<file path="config.mk">
export PLATFORM = asap7
export DESIGN_NAME = switch_allocator
export DESIGN_NICKNAME = d
export VERILOG_FILES = /design/src/rtl/switch_allocator.sv
export SDC_FILE = /design/constraint.sdc
export NUM_CORES = 1
export LEC_CHECK = 0
export BUFFER_PORTS_ARGS = -buffer_cell BUFx2_ASAP7_75t_R
export CORE_MARGIN = 0.5
export CORE_UTILIZATION = 35
export CORNER = TC
export DETAILED_ROUTE_END_ITERATION = 16
export SLEW_MARGIN = 25
export SYNTH_ARGS = -nofsm -noshare
export SYNTH_HDL_FRONTEND = slang
export SYNTH_SLANG_ARGS = --single-unit
</file>
<file path="constraint.sdc">
# times in ps, capacitances in fF
create_clock -name clk -period 1520 [get_ports clk]
set_clock_uncertainty 10 [all_clocks]
set_input_delay 0 -clock clk [delete_from_list [all_inputs] [get_ports clk]]
set_output_delay 0 -clock clk [all_outputs]
set_load 2 [all_outputs]
</file>
<file path="src/rtl/switch_allocator.sv">
// Per-cycle round-robin switch allocator for a 5-port mesh router (N,S,E,W,L).
// Grants, crossbar selects and FIFO pops are combinational; only the pointers and drop counter are registered.
module switch_allocator #(
  parameter logic [4:0]  PORT_MASK = 5'b11111,
  parameter int unsigned ERR_W     = 8
) (
  input  logic             clk,
  input  logic             rst,
  input  logic [4:0]       req_valid_i,
  input  logic [14:0]      req_dest_i,
  input  logic [4:0]       out_full_i,
  output logic [14:0]      port_select_o,
  output logic [4:0]       port_enable_o,
  output logic [4:0]       port_remove_o,
  output logic [ERR_W-1:0] drop_cnt_o
);
  localparam int         NP       = 5;
  localparam logic [2:0] SEL_NONE = 3'd7;
  localparam logic [7:0] MASK8    = {3'b000, PORT_MASK};

  logic [2:0]       ptr_q [NP];
  logic [2:0]       ptr_d [NP];
  logic [ERR_W-1:0] drop_cnt_q, drop_cnt_d;

  logic [2:0]    dest [NP];
  logic [NP-1:0] eligible;
  logic [NP-1:0] bad;
  logic [NP-1:0] grant_en;
  logic [2:0]    grant_sel [NP];
  logic [NP-1:0] grant_rem;

  // Only valid, present inputs look at their destination, so X on idle inputs stays contained.
  always_comb begin : classify
    for (int i = 0; i < NP; i++) begin
      dest[i]     = req_dest_i[3*i +: 3];
      eligible[i] = 1'b0;
      bad[i]      = 1'b0;
      if (req_valid_i[i] && PORT_MASK[i]) begin
        if (dest[i] > 3'd4 || !MASK8[dest[i]]) begin
          bad[i] = 1'b1;
        end else if (!out_full_i[dest[i]]) begin
          eligible[i] = 1'b1;
        end
      end
    end
  end

  always_comb begin : arbitrate
    logic [3:0] sum;
    logic [2:0] idx;
    logic       found;
    grant_rem = bad;
    for (int o = 0; o < NP; o++) begin
      grant_en[o]  = 1'b0;
      grant_sel[o] = SEL_NONE;
      ptr_d[o]     = ptr_q[o];
      found        = 1'b0;
      for (int k = 0; k < NP; k++) begin
        sum = {1'b0, ptr_q[o]} + 4'(k);
        idx = (sum >= 4'd5) ? 3'(sum - 4'd5) : sum[2:0];
        if (!found && eligible[idx] && dest[idx] == 3'(o)) begin
          found          = 1'b1;
          grant_en[o]    = 1'b1;
          grant_sel[o]   = idx;
          grant_rem[idx] = 1'b1;
          ptr_d[o]       = (idx == 3'd4) ? 3'd0 : idx + 3'd1;
        end
      end
    end
  end

  always_comb begin : drop_count
    logic [ERR_W+2:0] total;
    total = {3'b000, drop_cnt_q};
    for (int i = 0; i < NP; i++) begin
      total = total + {{(ERR_W+2){1'b0}}, bad[i]};
    end
    if (total > {3'b000, {ERR_W{1'b1}}}) begin
      drop_cnt_d = '1;
    end else begin
      drop_cnt_d = total[ERR_W-1:0];
    end
  end

  always_ff @(posedge clk or negedge rst) begin
    if (!rst) begin
      for (int o = 0; o < NP; o++) begin
        ptr_q[o] <= '0;
      end
      drop_cnt_q <= '0;
    end else begin
      for (int o = 0; o < NP; o++) begin
        ptr_q[o] <= ptr_d[o];
      end
      drop_cnt_q <= drop_cnt_d;
    end
  end

  // Reset gates the combinational outputs directly so they drop without waiting for a clock.
  always_comb begin : drive_outputs
    port_select_o = {NP{SEL_NONE}};
    port_enable_o = '0;
    port_remove_o = '0;
    if (rst) begin
      for (int o = 0; o < NP; o++) begin
        port_select_o[3*o +: 3] = grant_sel[o];
      end
      port_enable_o = grant_en;
      port_remove_o = grant_rem;
    end
  end

  assign drop_cnt_o = drop_cnt_q;

endmodule
</file>
<file path="asap7_excerpts/config.mk">
# Some lines of asap7/config.mk
# The design's config.mk overrides what is set with ?=.
export DONT_USE_CELLS          = *x1p*_ASAP7* *xp*_ASAP7*
export DONT_USE_CELLS          += SDF* ICG*
export IO_PLACER_H             ?= M4
export IO_PLACER_V             ?= M5
export PLACE_DENSITY ?= 0.60
export MIN_ROUTING_LAYER       ?= M2
export MIN_CLK_ROUTING_LAYER   ?= M4
export MAX_ROUTING_LAYER       ?= M7
</file>
<file path="asap7_excerpts/tech.lef">
# Some lines of asap7/lef/asap7_tech_1x_201209.lef
LAYER M1
  TYPE ROUTING ;
  DIRECTION VERTICAL ;
  PITCH 0.036 ;
  WIDTH 0.018 ;
END M1
LAYER M2
  TYPE ROUTING ;
  DIRECTION HORIZONTAL ;
  WIDTH 0.018 ;
  PITCH 0.045 0.036 ;
END M2
LAYER M3
  TYPE ROUTING ;
  DIRECTION VERTICAL ;
  PITCH 0.036 ;
  WIDTH 0.018 ;
END M3
LAYER M4
  TYPE ROUTING ;
  DIRECTION HORIZONTAL ;
  PITCH 0.048 ;
  WIDTH 0.024 ;
END M4
LAYER M5
  TYPE ROUTING ;
  DIRECTION VERTICAL ;
  PITCH 0.048 ;
  WIDTH 0.024 ;
END M5
LAYER M6
  TYPE ROUTING ;
  DIRECTION HORIZONTAL ;
  PITCH 0.064 ;
  WIDTH 0.032 ;
END M6
LAYER M7
  TYPE ROUTING ;
  DIRECTION VERTICAL ;
  PITCH 0.064 ;
  WIDTH 0.032 ;
  TYPE ROUTING ;
  DIRECTION VERTICAL ;
END M7
# Some lines of asap7/lef/asap7sc7p5t_28_R_1x_220121a.lef
SITE asap7sc7p5t
  CLASS CORE ;
  SIZE 0.054 BY 0.270 ;
END asap7sc7p5t
</file>
<file path="asap7_excerpts/setRC.tcl">
# Some lines of asap7/setRC.tcl
# kohm/um and fF/um, for estimates until the routed wires are extracted.
set_layer_rc -layer M2 -resistance 4.62311E-02 -capacitance 1.84542E-01
set_layer_rc -layer M3 -resistance 3.63251E-02 -capacitance 1.53955E-01
set_layer_rc -layer M4 -resistance 2.03083E-02 -capacitance 1.89434E-01
set_layer_rc -layer M5 -resistance 1.93005E-02 -capacitance 1.71593E-01
set_layer_rc -layer M6 -resistance 1.18619E-02 -capacitance 1.76146E-01
set_layer_rc -layer M7 -resistance 1.25311E-02 -capacitance 1.47030E-01
set_wire_rc -signal -resistance 3.23151E-02 -capacitance 1.73323E-01
set_wire_rc -clock -resistance 5.13971E-02 -capacitance 1.44549E-01
</file>
<file path="asap7_excerpts/cells.lib">
/* An excerpt, not the whole library; the values are those that the flow read. It holds, for a
   selection of cell families, the type with the most total area after synthesis of the first run.
   It also covers part of the worst setup path after layout of the first run. Some of that path's
   arcs have their delay table, with only the index points near the path's slews and loads. Of an
   arc's conditions, only those that set its delay on the path are kept. The other tables are
   samples, cut to their first index points. All files have the units and conditions of the first.
   Other cells, attributes and tables are omitted. */
/* asap7/lib/NLDM/asap7sc7p5t_AO_RVT_TT_nldm_211120.lib.gz */
library (asap7sc7p5t_AO_RVT_TT_nldm_211120) {
  delay_model : table_lookup;
  capacitive_load_unit (1,ff);
  leakage_power_unit : "1pW";
  time_unit : "1ps";
  voltage_unit : "1V";
  nom_temperature : 25;
  nom_voltage : 0.7;
  operating_conditions (PVT_0P7V_25C) {
    process : 1;
    temperature : 25;
    voltage : 0.7;
  }
  lu_table_template (delay_template_7x7_x1) {
    variable_1 : input_net_transition;
    variable_2 : total_output_net_capacitance;
  }
  cell (AO21x1_ASAP7_75t_R) {
    area : 0.08748;
    leakage_power () {
      value : 121.333;
    }
    pin (Y) {
      direction : output;
      function : "(A1 * A2) + (B)";
    }
    pin (A1) {
      direction : input;
      capacitance : 0.556025;
    }
    pin (A2) {
      direction : input;
      capacitance : 0.57002;
    }
    pin (B) {
      direction : input;
      capacitance : 0.570737;
    }
  }
  cell (AO221x1_ASAP7_75t_R) {
    area : 0.1458;
    pin (Y) {
      direction : output;
      function : "(A1 * A2) + (B1 * B2) + (C)";
      timing () {
        related_pin : "B1";
        timing_sense : positive_unate;
        timing_type : combinational;
        when : "(A1 * !A2 * B2 * !C)";
        cell_rise (delay_template_7x7_x1) {
          index_1 ("10, 20, 40, 80");
          index_2 ("0.72, 1.44");
          values ( \
            "24.4789, 28.224", \
            "27.6661, 31.3968", \
            "33.2897, 37.0929", \
            "40.9051, 44.8234" \
          );
        }
      }
    }
    pin (A1) {
      direction : input;
      capacitance : 0.47191;
    }
    pin (A2) {
      direction : input;
      capacitance : 0.437606;
    }
    pin (B1) {
      direction : input;
      capacitance : 0.517836;
    }
    pin (B2) {
      direction : input;
      capacitance : 0.484954;
    }
    pin (C) {
      direction : input;
      capacitance : 0.481658;
    }
  }
}
/* asap7/lib/NLDM/asap7sc7p5t_OA_RVT_TT_nldm_211120.lib.gz */
library (asap7sc7p5t_OA_RVT_TT_nldm_211120) {
  lu_table_template (delay_template_7x7_x1) {
    variable_1 : input_net_transition;
    variable_2 : total_output_net_capacitance;
  }
  cell (OA21x2_ASAP7_75t_R) {
    area : 0.10206;
    leakage_power () {
      value : 177.822;
    }
    pin (Y) {
      direction : output;
      function : "(A1 * B) + (A2 * B)";
    }
    pin (A1) {
      direction : input;
      capacitance : 0.554684;
    }
    pin (A2) {
      direction : input;
      capacitance : 0.584891;
    }
    pin (B) {
      direction : input;
      capacitance : 0.572654;
    }
  }
  cell (OA31x2_ASAP7_75t_R) {
    area : 0.2187;
    pin (Y) {
      direction : output;
      function : "(A1 * B1) + (A2 * B1) + (A3 * B1)";
      timing () {
        related_pin : "A3";
        timing_sense : positive_unate;
        timing_type : combinational;
        cell_fall (delay_template_7x7_x1) {
          index_1 ("10, 20, 40");
          index_2 ("1.44, 2.88");
          values ( \
            "24.9254, 28.4735", \
            "27.7707, 31.3022", \
            "32.913, 36.5482" \
          );
        }
      }
    }
    pin (A1) {
      direction : input;
      capacitance : 0.881756;
    }
    pin (A2) {
      direction : input;
      capacitance : 0.886317;
    }
    pin (A3) {
      direction : input;
      capacitance : 1.06364;
    }
    pin (B1) {
      direction : input;
      capacitance : 0.5018;
    }
  }
}
/* asap7/lib/NLDM/asap7sc7p5t_SEQ_RVT_TT_nldm_220123.lib */
library (asap7sc7p5t_SEQ_RVT_TT_nldm_220123) {
  lu_table_template (delay_template_7x7) {
    variable_1 : input_net_transition;
    variable_2 : total_output_net_capacitance;
  }
  cell (DFFASRHQNx1_ASAP7_75t_R) {
    area : 0.37908;
    leakage_power () {
      value : 288.555;
    }
    pin (QN) {
      direction : output;
      function : "IQN";
      timing () {
        related_pin : "CLK";
        timing_sense : non_unate;
        timing_type : rising_edge;
        cell_fall (delay_template_7x7) {
          index_1 ("20, 40");
          index_2 ("11.52, 23.04, 46.08");
          values ( \
            "107.359, 146.133, 221.215", \
            "113.046, 151.79, 226.828" \
          );
        }
      }
    }
    pin (CLK) {
      direction : input;
      capacitance : 0.462899;
    }
    pin (D) {
      direction : input;
      capacitance : 0.561679;
    }
    pin (RESETN) {
      direction : input;
      capacitance : 0.73979;
    }
    pin (SETN) {
      direction : input;
      capacitance : 1.07945;
    }
    ff (IQN,IQNN) {
      clear : "!SETN";
      clocked_on : "CLK";
      next_state : "!D";
      preset : "!RESETN";
    }
  }
}
/* asap7/lib/NLDM/asap7sc7p5t_SIMPLE_RVT_TT_nldm_211120.lib.gz */
library (asap7sc7p5t_SIMPLE_RVT_TT_nldm_211120) {
  lu_table_template (delay_template_7x7_x1) {
    variable_1 : input_net_transition;
    variable_2 : total_output_net_capacitance;
  }
  power_lut_template (power_template_7x7_x1) {
    variable_1 : input_transition_time;
    variable_2 : total_output_net_capacitance;
  }
  cell (AND2x2_ASAP7_75t_R) {
    area : 0.08748;
    leakage_power () {
      value : 149.786;
    }
    pin (Y) {
      direction : output;
      function : "(A * B)";
      internal_power () {
        related_pin : "B";
        rise_power (power_template_7x7_x1) {
          index_1 ("5, 10");
          index_2 ("1.44, 2.88");
          values ( \
            "0.175097, 0.183024", \
            "0.171715, 0.179555" \
          );
        }
      }
    }
    pin (A) {
      direction : input;
      capacitance : 0.483326;
    }
    pin (B) {
      direction : input;
      capacitance : 0.526322;
    }
  }
  cell (AND3x1_ASAP7_75t_R) {
    area : 0.08748;
    pin (Y) {
      direction : output;
      function : "(A * B * C)";
      timing () {
        related_pin : "A";
        timing_sense : positive_unate;
        timing_type : combinational;
        cell_rise (delay_template_7x7_x1) {
          index_1 ("80, 160");
          index_2 ("2.88, 5.76, 11.52");
          values ( \
            "47.9587, 60.032, 83.1851", \
            "57.4809, 69.4922, 92.6312" \
          );
        }
      }
    }
    pin (A) {
      direction : input;
      capacitance : 0.589755;
    }
    pin (B) {
      direction : input;
      capacitance : 0.553015;
    }
    pin (C) {
      direction : input;
      capacitance : 0.55229;
    }
  }
  cell (NAND2x1_ASAP7_75t_R) {
    area : 0.08748;
    leakage_power () {
      value : 91.2355;
    }
    pin (Y) {
      direction : output;
      function : "(!A) + (!B)";
      internal_power () {
        related_pin : "B";
        rise_power (power_template_7x7_x1) {
          index_1 ("5, 10, 20");
          index_2 ("0.72, 1.44");
          values ( \
            "0.193895, 0.201608", \
            "0.186267, 0.19231", \
            "0.178721, 0.183319" \
          );
        }
      }
    }
    pin (A) {
      direction : input;
      capacitance : 0.990183;
    }
    pin (B) {
      direction : input;
      capacitance : 0.990331;
    }
  }
  cell (OR2x2_ASAP7_75t_R) {
    area : 0.08748;
    pin (Y) {
      direction : output;
      function : "(A) + (B)";
      timing () {
        related_pin : "A";
        timing_sense : positive_unate;
        timing_type : combinational;
        cell_rise (delay_template_7x7_x1) {
          index_1 ("20, 40, 80");
          index_2 ("5.76, 11.52");
          values ( \
            "33.3505, 44.9818", \
            "39.3659, 51.0192", \
            "47.7519, 59.4375" \
          );
        }
      }
    }
    pin (A) {
      direction : input;
      capacitance : 0.506717;
    }
    pin (B) {
      direction : input;
      capacitance : 0.520764;
    }
  }
}
</file>
== The excerpt's cells in the synthesized netlist of the first run ==
{| class="wikitable"
|+ Cells by type
! cell !! number !! area of all instances (sq um)
|-
| AND2x2 || 120 || 10.498
|-
| NAND2x1 || 108 || 9.448
|-
| DFFASRHQNx1 || 23 || 8.719
|-
| AO21x1 || 87 || 7.611
|-
| AO221x1 || 46 || 6.707
|-
| OA21x2 || 65 || 6.634
|-
| AND3x1 || 67 || 5.861
|-
| OR2x2 || 35 || 3.062
|-
| OA31x2 || 7 || 1.531
|-
| types not in the excerpt (43) || 653 || 71.136
|-
| all cells || 1211 || 131.205
|}

== Cell delays on the worst setup path of the routed design of the first run ==
With extracted wires. A load is pins plus wire; the timer also models wire resistance, so a delay can differ from the table's value at that load.

* Path type: reg-to-output
* Clock arrival at the launching flip-flop: 58.3 ps

{| class="wikitable"
|+ Arc by arc
! cell !! arc !! edges !! wire delay to the input (ps) !! input slew (ps) !! fanout !! output load (fF) !! cell delay (ps)
|-
| DFFASRHQNx1 || CLK->QN || rise->fall || 0.0 || 31.7 || 12 || 11.76 || 110.2
|-
| INVx1 || A->Y || fall->rise || 2.3 || 99.1 || 17 || 15.29 || 98.1
|-
| AND3x1 || A->Y || rise->rise || 2.6 || 153.2 || 5 || 3.37 || 58.6
|-
| OR2x2 || A->Y || rise->rise || 0.2 || 37.9 || 7 || 6.47 || 39.7
|-
| AO221x1 || B1->Y || rise->rise || 0.8 || 34.3 || 1 || 0.52 || 30.6
|-
| AO221x1 || C->Y || rise->rise || 0.0 || 15.8 || 5 || 3.53 || 33.2
|-
| AOI211x1 || A2->Y || rise->fall || 0.2 || 38.9 || 11 || 8.71 || 71.0
|-
| AND3x1 || A->Y || fall->fall || 1.2 || 123.4 || 10 || 9.18 || 62.0
|-
| AO33x2 || B2->Y || fall->fall || 1.4 || 70.7 || 1 || 0.64 || 57.2
|-
| OR5x1 || B->Y || fall->fall || 0.0 || 15.1 || 1 || 1.17 || 45.3
|-
| OA31x2 || A3->Y || fall->fall || 0.1 || 19.4 || 1 || 1.25 || 27.1
|-
| BUFx2 || A->Y || fall->fall || 0.2 || 14.5 || 1 || 2.25 || 23.4
|}

* Arrival time: 724.0 ps
* Required time: 1510.0 ps
* Path slack: 786.0 ps

==> metrics.cfg, run 1 <==
[status]
status = complete, no violations

[route]
m2Wirelength_um = 1500
routedWlPerCell_um = 3.57
drc = 0
vias_per_cell = 10.2
drt_iter0_markers = 516
postRouteWirelength_um = 4820
dr_wl_m3_um = 2150
dr_wl_m4_um = 988
dr.pass1.iters = 5
ant_nets = 0
vias = 13722

[global_routing]
grt_usage = 0.135
overflow = 0
grt_pass1_wl_um = 6890
grt_pass1_vias = 11452
grt_max_degree = 28

[clocking]
clock_path_buffers = 2
clkTransAtPathRegs_ps = 34
htreeDepth = 1
numCtsBuffers = 3
clock_latency_ps = 59
cts.sinks = 23
cts-root-buf = BUFx4
cts_setup_buffers = 0
cts_tree = done
hold_buffers = 4
cts.repair.resized = 0

[logic_synthesis]
synth.cell_area_um2 = 131
ys_seq_area_frac = 0.0665
yosysWarnings = 1
synth.top_cell.area_share = 0.0800
synthTopCellsByArea = AND2x2, NAND2x1, DFFASRHQNx1
synthFlopType = DFFASRHQNx1
ys_ff_latch = 23
async_flop_share = 1.00
synthDistinctLibCells = 52
syn_avg_cell_area_um2 = 0.108
postSynthCellCount = 1211
yosysTopAreaCell = AND2x2

[timing]
hold_slack_ps = 10.8
tightest_slew_ps = 215
timing.fmax_mhz = 1360
setup_viol = 0
fin_crit_sh = 0.483
final_max_slew_viol_count = 0
slew_headroom = 0.328
hold_viol = 0
rsz0062_at_grt = no
period_needed_ps = 734
fin_setup_tns_ps = 0

[finish]
layout-drive-gt1-share = 0.342
antennaDiodeCount = 0
multi_input_area_um2 = 112
area_growth_pct = 2.26
filler_cell_count = 1859
nNetsFinal = 1240
register_area_um2 = 8.72

[place]
gp_congestion = 0.700
hpwl_um = 3640
portBuffers = 59

[floorplanning]
pin_count = 60
rows = 71
core_um2 = 370
start_util = 0.355
die-area_um2 = 415
die_h_um = 20.4
fp.dieW_um = 20.4

[min_path]
hold_path_class = input port to async pin

[run]
drv_cap = 0

[power_and_ir_drop]
leakage_uw = 0.111
total_power_uw = 662
vdd_drop_max_mv = 1.36
powerDensity_mw_per_mm2 = 4940

[critical_path]
start_kind = flip-flop
crit_path_max_incr_delay_ps = 110
cp.arrival_ps = 724
cp_slowest_cell = DFFASRHQNx1
crit_fanout = 17
critPathTopFamily = compound AO/OA/AOI/OAI gates
required_ps = 1510
crit_path_end_kind = output pin
crit_chain = INVx1 -> AND3x1 -> OR2x2 -> AO221x1 -> AO221x1 -> AOI211x1 -> AND3x1 -> AO33x2 -> OR5x1 -> OA31x2 -> BUFx2
worstPathBufferInverterCount = 2
worstSetupPathType = flip-flop to output pin

## cell usage in the layout, fill, tap and decap left out, drive strengths merged, types with 11 or more instances in the layout
master / netlist / routed
AND2: 120 / 120
AND3: 67 / 67
AND4: 38 / 38
AO21: 87 / 87
AO22: 14 / 14
AO221: 46 / 46
AO32: 37 / 37
AOI21: 35 / 35
AOI211: 20 / 20
AOI22: 29 / 29
BUF: 95 / 70
DFFASRHQN: 23 / 23
INV: 69 / 69
NAND2: 108 / 108
NOR2: 46 / 46
OA21: 65 / 65
OA211: 38 / 38
OA22: 11 / 11
OAI21: 25 / 25
OR2: 35 / 35
OR3: 63 / 63
OR4: 24 / 24
OR5: 12 / 12
TIEHI: 1 / 23
XNOR2: 14 / 14
## worst reg2reg max path: cells and delay by family (launching register included)
family	cells	stage delay (ps)
and+or+nand+nor	6	272
DFF	1	141
buffers and inverters	1	112
AOI/OAI and AO/OA	3	100
## through the flow
| step | cells | area [µm²] | setup WS (ps) | util |
|---|---|---|---|---|
| floorplan | 1233 | 132 | 1007 | - |
| global placement | 1342 | 133 | 868 | 0.361 |
| detailed placement | 1342 | 133 | 864 | 0.361 |
| CTS | 1350 | 134 | 796 | 0.363 |
| global route | 1350 | 134 | 767 | 0.363 |
| finish | 1350 | 134 | 786 | 0.363 |
## worst paths after layout
| path | from | end | slack [ps] | cells after the start |
|---|---|---|---|---|
| worst max-delay path | ptr_q[11]$_DFFE_PN0P_ | port_remove_o[0] | 786 | 11 |
| worst min-delay path | rst | ptr_q[1]$_DFFE_PN0P_ | 11 | 4 |
| worst max register to register | ptr_q[3]$_DFFE_PN0P_ | ptr_q[5]$_DFFE_PN0P_ | 870 | 10 |
| worst min register to register | drop_cnt_o[7]$_DFF_PN0_ | drop_cnt_o[7]$_DFF_PN0_ | 53 | 1 |
| max in group asynchronous | rst | ptr_q[4]$_DFFE_PN0P_ | 1449 | 4 |
| min in group clk | req_valid_i[1] | drop_cnt_o[0]$_DFF_PN0_ | 17 | 6 |
## cells in the mapped netlist (37+ instances only)
cell type,number
AND2x2,120
OA211x2,38
BUFx2,79
AO32x1,37
OA21x2,65
INVx1,66
OR3x1,62
NAND2x1,108
AO21x1,87
AND3x1,67
NOR2x1,45
AND4x1,37
AO221x1,46
## sequential cells by signal (all words and copies together), names as in the netlist
signal      count
drop_cnt_o      8
ptr_q          15
## power by group
group / internal, µW / switching [µW] / leakage (µW) / total (µW)
registers: 30.6 / 34.3 / 0.00406 / 64.9
logic: 258 / 325 / 0.106 / 583
clock network: 6.38 / 7.71 / 0.000665 / 14.1
## area by class of cell
cell class	instances	share of cell area
flip-flops and latches	23	0.0650
tie cells	23	0.00750
multi-input cells	1023	0.834
well taps	142	0.0309
repair buffers	66	0.0362
inverters	69	0.0229
clock buffers	4	0.00380
## metal layers
metal,up-vias,track usage,share of wire
M6,0,0,0.0019
M5,15,0.0284,0.036
M2,7178,0.312,0.31
M7,-,0,0
M3,1718,0.255,0.45
M4,196,0.0667,0.20
M1,4615,-,-
## kinds of logic (layout without fill, tap and decap cells)
group                      after synthesis  count (layout)  share of synthesized area
AOI/OAI and AO/OA                      461             461                      0.442
other                                    1              23                   0.000333
and+or+nand+nor                        531             531                      0.373
DFF                                     23              23                     0.0665
buffers and inverters                  164             139                     0.0807
xor gates and xnor gates                20              20                     0.0246
adders and majority gates               11              11                     0.0132
Power figures use the tool's default switching activity.
==> inputs of run 2 (changes only) <==
--- a/config.mk
+++ b/config.mk
@@ -5,6 +5,7 @@
 export SDC_FILE = /design/constraint.sdc
 export NUM_CORES = 1
 export LEC_CHECK = 0
+export ABC_AREA = 1
 export BUFFER_PORTS_ARGS = -buffer_cell BUFx2_ASAP7_75t_R
 export CORE_MARGIN = 0.5
 export CORE_UTILIZATION = 35
==> constraint.sdc (replaced) <==
# times in ps, capacitances in fF
create_clock -name clk -period 620 [get_ports clk]
set_clock_uncertainty 10 [all_clocks]
set_input_delay 0 -clock clk [delete_from_list [all_inputs] [get_ports clk]]
set_output_delay 0 -clock clk [all_outputs]
set_load 2 [all_outputs]
==> run 2 against run 1 <==
Total power rose to 3.4 times the previous value. Via count fell by 4.4%. Largest cell class unchanged. Critical endpoint is now port_remove_o[3]. Wire length fell by 6.7%. Synthesized cell count rose by 18%.
==> metrics.cfg, run 2 <==
[power_and_ir_drop]
total_power_uw = 2280
leakage_uw = 0.120
powerDensity_mw_per_mm2 = 14700
vdd_drop_max_mv = 4.59

[place]
dp_cells = 1651
hpwl_um = 3680
portBuffers = 59
gp_congestion = 0.634

[min_path]
hold_path_depth = 5
min_from = req_valid_i[1]
hold_path_class = input port to flip-flop
holdPathEnd = drop_cnt_o[0]$_DFF_PN0_

[finish]
largest_reg_flops = 15
mostFrequentLayoutCell = NAND2x1
area_growth_pct = 8.82
final_cell_mix = NAND2x1, NOR2x1, INVx1
largest_register = ptr_q
filler_cell_count = 2124
instances_no_fill = 1679
register_area_um2 = 8.72
antennaDiodeCount = 0
layout-drive-gt1-share = 0.206
nNetsFinal = 1563
multi_input_area_um2 = 120

[route]
dr.pass1.iters = 4
routedWlPerCell_um = 2.68
vias_per_cell = 7.81
drt_iter0_markers = 261
vias = 13116
ant_nets = 0
postRouteWirelength_um = 4500
drc = 0

[critical_path]
required_ps = 610
r2r-end = ptr_q[3]$_DFFE_PN0P_
ff2ff_path_depth = 17
r2r_slack_ps = 82
cp.arrival_ps = 591
worstSetupPathType = flip-flop to output pin
r2r_start = ptr_q[5]$_DFFE_PN0P_
start_kind = flip-flop
crit_fanout = 10
crit_path_end_kind = output pin

[logic_synthesis]
synth_comb_area_leader = simple AND/OR/NAND/NOR gates
synth-simple-area-share = 0.481
yosysWarnings = 1
syn_avg_cell_area_um2 = 0.0998
synthTopCellsByArea = NAND2x1, NOR2x1, AOI21x1
synthFlopType = DFFASRHQNx1
postSynthCellCount = 1426
synth_compound_area_frac = 0.347
synth.cell_area_um2 = 142
yosysTopAreaCell = NAND2x1
synthAdderAreaFrac = 0.00574
synthXorXnorAreaFrac = 0.00563
ys_ff_latch = 23
synth.top_cell.area_share = 0.146
async_flop_share = 1.00
ys_seq_area_frac = 0.0613
synth_commonest_cells = NAND2x1, NOR2x1, INVx1, AO21x1, AOI21x1
yosysMostFrequentCell = NAND2x1
synthDistinctLibCells = 41

[floorplanning]
die-area_um2 = 448
fp.dieW_um = 21.2
rows = 74
core_um2 = 401
start_util = 0.355
pin_count = 60
die_h_um = 21.2

[clocking]
cts-root-buf = BUFx4
clock_latency_ps = 58
cts.sinks = 23
cts_tree = done
htreeDepth = 1
numCtsBuffers = 3
clock_path_buffers = 2
clkTransAtPathRegs_ps = 30

[global_routing]
overflow = 0
grt_usage = 0.119
grt_max_degree = 24
grt_pass1_vias = 11490
grt_pass1_wl_um = 6640

[timing]
rsz0062_at_grt = no
tightest_slew_ps = 173
hold_viol = 0
fin_crit_sh = 0.969
setup_viol = 0
hold_slack_ps = 6.47
slew_headroom = 0.459
period_needed_ps = 601
final_max_slew_viol_count = 0
timing.fmax_mhz = 1660
fin_setup_tns_ps = 0

[run]
drv_cap = 0

[status]
status = complete, no violations

run 2: cell types whose count changed in the layout (fill, tap and decap cells not counted), moves of 45 or more:
cell | previous run | this run
OAI21x1 | 25 | 108
OR3x1 | 62 | 15
INVx1 | 66 | 180
AND2x2 | 120 | 54
NOR2x1 | 45 | 216
NAND2x1 | 108 | 233
BUFx3 | 3 | 51
NAND3x1 | 4 | 49
AOI21x1 | 35 | 110
run 2: repair_timing:
action,in CTS,in global routing
hold buffers,4,0
pin swaps,0,5
setup endpoints to repair,5,9
resized for setup,1,11
endpoints found under the hold margin,24,0
setup buffers,9,11
run 2: per-stage QoR:
| stage | utilization | worst slack (ps) | cell area [µm²] |
|---|---|---|---|
| after global routing | 0.386 | 1.30 | 155 |
| after CTS | 0.381 | 0.601 | 153 |
| after floorplan | - | 114 | 143 |
| after global placement | 0.377 | 56.4 | 151 |
| final | 0.386 | 19.1 | 155 |
| after detailed placement | 0.377 | 51.6 | 151 |
run 2: critical path, cell delays in order, from the launching register on:
cell and delay, ps:
DFFASRHQNx1 67, BUFx3 37, XOR2x2 49, NAND2x1 52, INVx1 31, NAND3x1 27
AOI21x1 13, NOR2x1 14, AOI21x1 21, INVx1 37, NAND2x1 29, NOR2x1 29
NAND3x1 20, NAND3x1 28, NOR3x1 25, AOI21x1 18, BUFx2 30
run 2: cell families after synthesis:
group / count (synthesis)
other: 1
flip-flops: 23
buffers and inverters: 258
adder cells (fa/ha/maj): 4
AO/OA/AOI/OAI: 442
AND/OR/NAND/NOR: 693
XOR/XNOR: 5
run 2: area by class of cell:
| type | instances | area share |
|---|---|---|
| Multi-Input combinational cell | 1144 | 0.776 |
| Inverter | 216 | 0.0653 |
| Timing Repair Buffer | 121 | 0.0650 |
| Sequential cell | 23 | 0.0563 |
| Tap cell | 148 | 0.0279 |
| Tie cell | 23 | 0.00649 |
| Clock buffer | 3 | 0.00198 |
| Clock inverter | 1 | 0.000565 |
run 2: layer usage:
metal | vias up | track usage | part of all wire | wire length, µm
M1 | 4877 | - | - | -
M2 | 7119 | 0.288 | 0.36 | 1630
M3 | 1047 | 0.239 | 0.48 | 2170
M4 | 73 | 0.0311 | 0.14 | 635
M5 | 0 | 0.0152 | 0.015 | 69
M6 | 0 | 0 | 0 | 0
M7 | - | 0 | 0 | 0
run 2: where the power goes:
part           switching [µW]  total [µW]  internal (µW)
Clock                    17.4        27.1           9.67
Combinational            1380        2160            779
Sequential               14.1        95.3           81.2
run 2: worst max path at each step:
stage,from,end,cells past startpoint
6_report,ptr_q[11]$_DFFE_PN0P_,port_remove_o[3],16
5_1_grt,ptr_q[0]$_DFFE_PN0P_,port_remove_o[2],16
4_1_cts,ptr_q[10]$_DFFE_PN0P_,port_remove_o[4],18
3_5_place_dp,req_dest_i[7],drop_cnt_o[1]$_DFF_PN0_,18
3_3_place_gp,req_dest_i[7],drop_cnt_o[2]$_DFF_PN0_,18
2_1_floorplan,req_dest_i[6],drop_cnt_o[2]$_DFF_PN0_,18
